`config.mk`:
```
export PLATFORM = ihp-sg13g2
export DESIGN_NAME = ascon_permutation
export DESIGN_NICKNAME = d
export VERILOG_FILES = /design/src/rtl/ascon_permutation.sv
export SDC_FILE = /design/constraint.sdc
export NUM_CORES = 2
export LEC_CHECK = 0
export BUFFER_PORTS_ARGS = -buffer_cell sg13g2_buf_2
export CORE_MARGIN = 20
export CORE_UTILIZATION = 50
export DETAILED_ROUTE_END_ITERATION = 8
export PLACE_DENSITY = 0.7
export SETUP_SLACK_MARGIN = 0.02
export SLEW_MARGIN = 5
export SYNTH_ARGS = -nofsm -noshare
export SYNTH_HDL_FRONTEND = slang
export SYNTH_SLANG_ARGS = --single-unit
```
`constraint.sdc`:
```
create_clock -name clk -period 2.1 [get_ports clk]
set_input_delay 0.315 -clock clk [delete_from_list [all_inputs] [get_ports clk]]
set_output_delay 0.315 -clock clk [all_outputs]
set_load 0.01 [all_outputs]
```
`src/rtl/ascon_permutation.sv`:
```
// ****************************************************************************
// * ascon_permutation -- iterative ASCON p^a/p^b core, UNROLL rounds/clock
// * Optional: ASCON_PERM_ABORT_EN adds an abort input.   Rev 1.0
// ****************************************************************************
`default_nettype none

module ascon_permutation #(
   parameter int UNROLL = 1
) (
   input  logic         clk,
   input  logic         rst_n,
`ifdef ASCON_PERM_ABORT_EN
   input  logic         abort,
`endif
   input  logic         in_valid,
   output logic         in_ready,
   input  logic [319:0] state_in,
   input  logic [3:0]   nr,
   output logic         out_valid,
   input  logic         out_ready,
   output logic [319:0] state_out
);

   generate
      if (UNROLL != 1 && UNROLL != 2) begin : g_bad_unroll
         $error("ascon_permutation: UNROLL must be 1 or 2");
      end
   endgenerate

   localparam logic [3:0] STEP = 4'(UNROLL);

   typedef enum logic [1:0] {IDLE, RUN, DONE} state_e;

   state_e         fsm_q, fsm_d;
   logic [319:0]   st_q, st_d;
   logic [3:0]     rnd_q, rnd_d;
   logic [319:0]   round_out;

   function automatic logic [319:0] ascon_round(input logic [319:0] s, input logic [3:0] i);
      logic [63:0] x0, x1, x2, x3, x4;
      logic [63:0] t0, t1, t2, t3, t4;
      x0 = s[319:256];
      x1 = s[255:192];
      x2 = s[191:128] ^ {56'd0, 4'hF - i, i};
      x3 = s[127:64];
      x4 = s[63:0];
      // bit-sliced S-box across all 64 columns
      x0 = x0 ^ x4;  x4 = x4 ^ x3;  x2 = x2 ^ x1;
      t0 = ~x0 & x1; t1 = ~x1 & x2; t2 = ~x2 & x3; t3 = ~x3 & x4; t4 = ~x4 & x0;
      x0 = x0 ^ t1;  x1 = x1 ^ t2;  x2 = x2 ^ t3;  x3 = x3 ^ t4;  x4 = x4 ^ t0;
      x1 = x1 ^ x0;  x0 = x0 ^ x4;  x3 = x3 ^ x2;  x2 = ~x2;
      x0 = x0 ^ {x0[18:0], x0[63:19]} ^ {x0[27:0], x0[63:28]};
      x1 = x1 ^ {x1[60:0], x1[63:61]} ^ {x1[38:0], x1[63:39]};
      x2 = x2 ^ {x2[0],    x2[63:1]}  ^ {x2[5:0],  x2[63:6]};
      x3 = x3 ^ {x3[9:0],  x3[63:10]} ^ {x3[16:0], x3[63:17]};
      x4 = x4 ^ {x4[6:0],  x4[63:7]}  ^ {x4[40:0], x4[63:41]};
      return {x0, x1, x2, x3, x4};
   endfunction

   generate
      if (UNROLL == 2) begin : g_unroll2
         assign round_out = ascon_round(ascon_round(st_q, rnd_q), rnd_q + 4'd1);
      end else begin : g_unroll1
         assign round_out = ascon_round(st_q, rnd_q);
      end
   endgenerate

   always_comb begin
      fsm_d = fsm_q;
      st_d  = st_q;
      rnd_d = rnd_q;
      unique case (fsm_q)
         IDLE: begin
            if (in_valid) begin
               st_d  = state_in;
               fsm_d = RUN;
               // unsupported round counts fall back to the full p^12
               case (nr)
                  4'd6:    rnd_d = 4'd6;
                  4'd8:    rnd_d = 4'd4;
                  default: rnd_d = 4'd0;
               endcase
            end
         end
         RUN: begin
            st_d  = round_out;
            rnd_d = rnd_q + STEP;
            if (rnd_q + STEP == 4'd12) fsm_d = DONE;
         end
         DONE: begin
            if (out_ready) fsm_d = IDLE;
         end
         default: fsm_d = IDLE;
      endcase
`ifdef ASCON_PERM_ABORT_EN
      if (abort) begin
         fsm_d = IDLE;
         st_d  = '0;
         rnd_d = '0;
      end
`endif
   end

   always_ff @(posedge clk or negedge rst_n) begin
      if (!rst_n) begin
         fsm_q <= IDLE;
         st_q  <= '0;
         rnd_q <= '0;
      end else begin
         fsm_q <= fsm_d;
         st_q  <= st_d;
         rnd_q <= rnd_d;
      end
   end

   assign in_ready  = (fsm_q == IDLE);
   assign out_valid = (fsm_q == DONE);
   assign state_out = st_q;

endmodule

`default_nettype wire

```
* Yosys cells after proc, flatten, opt, wreduce, memory -nomap -nowiden
Index checks and enable logic that the tools add are counted.
** Word-level totals
- Output and inout bits :: 322
- Logic and storage cells :: 59
- Bits in registers :: 326
- Input bits :: 328
** Cells by class
- Add/subtract/negate cells :: 2
- Bitwise operators :: 33
- Equal/unequal tests :: 8
- Reductions and logical operators :: 4
- Multiplexer cells :: 9
** Operators with widths (count)
- XOR 64 bit :: 21
- case mux 320 bit (2 select lines) :: 1
- inverter 64 bit :: 6
- AND 64 bit :: 5
- 2-to-1 mux 320 bit :: 1
- XOR 64 x 8 -> 64 bit :: 1
- equality test 4 bit (second input constant) :: 2
- case mux 4 bit (2 select lines) :: 1
- 2-to-1 mux 2 bit :: 3
- case mux 2 bit (3 select lines) :: 1
- case mux 3 bit (2 select lines) :: 1
- adder 4 x 1 -> 4 bit (second input constant) :: 1
- equality test 4 x 3 -> 1 bit (second input constant) :: 1
- 2-to-1 mux 4 bit :: 1
- inequality test 2 bit (second input constant) :: 2
- subtractor 4 bit (first input constant) :: 1
- AND reduction 3 bit :: 1
- equality test 2 x 1 -> 1 bit (second input constant) :: 1
- equality test 2 bit (second input constant) :: 1
- zero test 2 bit :: 1
- inequality test 2 x 1 -> 1 bit (second input constant) :: 1
- AND reduction 2 bit :: 1
- nonzero test 2 bit :: 1

* Logic depth before layout (Yosys ltp)
- Word-level depth :: 10
- Mapped depth :: 10
- Gate-level depth less buffers :: 7

* Worst setup path before layout
No wires, ideal clock.
- Kind :: register -> register
- From :: register rnd_q[3]
- To :: register st_q[131] (netlist: state_out[131])
- Cell stages (with the launch flop) :: 8
- Path slack :: 0.867 ns
- Buffers on the path :: 1
- Library setup time :: 0.126 ns
- Data required time :: 1.974 ns
- Arrival time :: 1.106 ns
- Cells stage by stage :: dfrbpq_1 -> buf_16 -> xnor2_1 -> xnor2_1 -> xnor2_1 -> xor2_1 -> xnor2_1 -> o21ai_1
** Between the ends
- Longest elaborated chain between the ends :: 7
** Ends and longest elaborated chain
- start, declared :: line 36 : logic [3:0] rnd_q, rnd_d;
- start signal, assigned :: line 112 : rnd_q <= rnd_d;
- XOR 64 x 8 -> 64 bit :: line 44 : x2 = s[191:128] ^ {56'd0, 4'hF - i, i};
- XOR 64 bit :: line 48 : x0 = x0 ^ x4; x4 = x4 ^ x3; x2 = x2 ^ x1;
- XOR 64 bit :: line 50 : x0 = x0 ^ t1; x1 = x1 ^ t2; x2 = x2 ^ t3; x3 = x3 ^ t4; x4 = x4 ^ t0;
- inverter 64 bit :: line 51 : x1 = x1 ^ x0; x0 = x0 ^ x4; x3 = x3 ^ x2; x2 = ~x2;
- XOR 64 bit (2 in series) :: line 54 : x2 = x2 ^ {x2[0], x2[63:1]} ^ {x2[5:0], x2[63:6]};
- case mux 320 bit (2 select lines) :: line 72 : unique case (fsm_q)
- end signal, assigned :: line 111 : st_q <= st_d;
- end, declared :: line 35 : logic [319:0] st_q, st_d;
Every way passes these cells.
A chain may end at the register's enable or synchronous reset.

* Final worst setup path
- From :: register st_q[218] (netlist: state_out[218])
- To :: register st_q[221] (netlist: state_out[221])
** Between the ends
- Longest elaborated chain between the ends :: 8
- Elaborated cells between the ends (all ways) :: 11
** Ends and longest elaborated chain
- XOR 64 bit :: line 48
- inverter 64 bit :: line 49 : t0 = ~x0 & x1; t1 = ~x1 & x2; t2 = ~x2 & x3; t3 = ~x3 & x4; t4 = ~x4 & x0;
- AND 64 bit :: line 49
- XOR 64 bit :: line 50
- XOR 64 bit * :: line 51
- XOR 64 bit * (2 in series) :: line 53 : x1 = x1 ^ {x1[60:0], x1[63:61]} ^ {x1[38:0], x1[63:39]};
- case mux 320 bit (2 select lines) * :: line 72
Mark *: on every way between the ends. The rest lies on a longest branch, timed or not.

==> Implementation_results.wiki <==
{| class="wikitable"
! Metric !! Value
|-
| Detailed-router iteration count before antenna repair || 5
|-
| Input/output buffers || 649
|-
| Yosys warning total || 1
|-
| Remaining design rule violation count || 0
|-
| Mapped Nets || 4278
|-
| Netlist cell types || 21
|-
| Capturing element type of the critical path || flop
|-
| Worst setup slack after layout || about 0.075 ns
|-
| Area enclosed by the die boundary || 135000 µm²
|-
| Critical register-to-register path startpoint || state_out[218]
|-
| GR Util All Layers || about 19%
|-
| Worst reg2reg endpoint || state_out[221]
|-
| Path category of the worst min-delay check || primary input to flop
|-
| Achievable Freq || approximately 500 MHz
|-
| Final Hold Slack || 0.234 ns
|-
| Metal4 usage in global routing || 3.26%
|-
| Sum of routed wire length over all layers || 209 mm
|-
| Core Area || 106000 µm²
|-
| Fin crit period || about 2.0 ns
|-
| Die Wd || 368 µm
|-
| Max-cap violations || 0
|-
| Setup_tns || 0 ns
|-
| Number of vias per cell after detailed routing || approximately 7
|-
| Tightest Pin Transition || 0.667 ns
|-
| Count of antenna diodes in the layout || 0
|-
| Hold Path Depth || 3
|-
| Initial antenna violation count || 0
|-
| Top library cells by usage in the layout, fill and taps aside || xnor2_1, buf_2, buf_1, o21ai_1, nor2_1
|-
| Setup Buffers After CTS || 0
|-
| Mean area per synthesized cell || 13.6 µm²
|-
| Final standard cell count with taps included and fillers excluded || 4663
|-
| Final clock period utilization by the worst path || 96.4%
|-
| Result of the run || completed
|-
| Flop-to-flop setup slack || 0.07 ns
|-
| Well tap count || 0
|-
| Maximum fanout along the worst path || 5
|-
| Count of final hold-check violations || 0
|-
| Final-stage net count || 4985
|-
| Final count of pins violating max slew || 0
|-
| Count of nets left with antenna violations after detail routing || 0
|-
| Starting DRT DRC Count || 3709
|-
| Mean routed wirelength per cell || between 40 and 50 µm
|-
| Worst Clk Skew || ~0.012 ns
|-
| Global placement routability congestion || 0.726
|-
| Buffer type at the clock tree root || buf_16
|-
| Post-CTS Hold Fix Bufs || 0
|-
| Part of the Yosys area used for sequential elements || 29.7%
|-
| Maximum level of the CTS H-tree || 3
|-
| Clk Latency, worst-skew pair || around 0.30 ns
|-
| Total via count in the routed design || 32900
|-
| RSZ-0062 raised after global routing || no
|-
| Area grow syn2layout || 15.8%
|-
| Maximum root-to-sink buffer count || 3
|-
| Required arrival time at the worst endpoint || 2.27 ns
|-
| Sum of net half-perimeters after detailed placement || 181 mm
|-
| Die height || 368 µm
|-
| First-pass GRT wire length || approximately 280 mm
|-
| Netlist area before placement || around 54000 µm²
|-
| Vias in the first global route || 30300
|-
| Final count of negative-setup-slack endpoints || 0
|-
| CTS tree || done
|-
| Min-Delay Startpoint || state_in[215]
|-
| Most common library cell in the layout ignoring fill and taps || xnor2_1
|-
| Count of standard-cell rows || 86
|-
| Clock-pin transition on the worst setup and hold timing paths || 0.03 ns
|-
| Max transition margin || 73.4%
|-
| Depth of the worst register-to-register path || 7
|-
| Post-synthesis cell count || 3950
|-
| Initial core utilization || 50.5%
|-
| Post-synthesis register bit count || 326
|-
| Global route total overflow || 0
|-
| Total CTS buffers || 50
|-
| Worst slack at placement || between 0.08 and 0.09 ns
|-
| Number of top-level pins || 650
|-
| Number of placed instances, taps included || around 4600
|-
| Number of max-fanout violations in the final report || 0
|-
| Ratio of cells with drive above 1 in the final layout || 15.9%
|-
| Critical path class || flop to flop
|-
| Category of the worst setup path launch point || flop
|-
| Count of fill cells added during filler insertion || 6067
|-
| Number of clock sinks || 326
|-
| Largest net degree at the start of global routing || 9
|-
| Worst Hold Endpoint || state_out[215]
|-
| Most Used Layer, Global Route || Metal2
|-
| Endpoint arrival time on the critical path || 2.19 ns
|-
| GR Metal2 Demand/Resource || 41.3%
|-
| Number of cells upsized or downsized after cts || 0
|-
| Global-route Metal3 utilization || 32.8%
|}
## per-stage QoR
step,area (µm²),util [%]
after floorplan,53800,-
after global placement,59700,56.1
after detailed placement,59700,56.1
after CTS,62300,58.5
after global routing,62300,58.5
final,62300,58.5
## final cells by class
type / instances / area [µm²] / area share (%)
clock inverter: 1 / 7.26 / 0.0116
clock buffer: 57 / 2590 / 4.15
multi-input combinational: 3009 / 33400 / 53.6
inverter: 124 / 675 / 1.08
sequential: 326 / 16000 / 25.6
timing repair buffer: 1146 / 9650 / 15.5
## routing by layer
metal	vias to the layer above	wire length, µm
Metal1	14600	-
Metal2	15600	83100
Metal3	2431	97900
Metal4	270	24500
Metal5	-	3780
## how the worst max path moves through the flow
stage,endpoint,start,cells after the start
6_report,state_out[221],state_out[218],7
5_1_grt,state_out[221],state_out[218],7
4_1_cts,state_out[221],state_out[218],7
3_5_place_dp,state_out[221],state_out[218],7
3_3_place_gp,state_out[221],state_out[218],7
2_1_floorplan,state_out[131],rnd_q[3],7
## sequential cells by signal, summed over array words and instances, names as in the netlist
name and flops:
state_out 320, rnd_q 4, fsm_q 2
## Yosys cell counts, drive strengths merged
master,number,area (µm²)
nand2b,59,535
xnor2,964,14000
nand3,1,9.07
buf,491,3730
a21oi,281,2550
nand2,193,1400
and2,61,553
nor3,70,635
a221oi,56,813
o21ai,461,4180
nor2,344,2500
inv,124,675
a22oi,256,2780
nor2b,65,590
xor2,196,2840
or2,1,9.07
a21o,1,12.7
dfrbpq,326,16000
## worst max-delay path: stages, from the launching register on
cell and delay [ns]:
dfrbpq_1 0.24, buf_1 0.17, nor2_1 0.07, a22oi_1 0.11, xnor2_1 0.39, xnor2_1 0.36
xnor2_1 0.45, o21ai_1 0.10
## cells by family (layout without fill, tap and decap cells)
kind of cell	after synthesis	in the layout	synth area share (%)
xor gates and xnor gates	1160	1160	31.3
AOI/OAI and AO/OA	1055	1055	19.2
DFF	326	326	29.7
and+or+nand+nor	794	794	11.6
buffers and inverters	615	1328	8.19
Power is not shown: default switching activity piles up to over one toggle a cycle in this logic, so the estimate is an artifact.
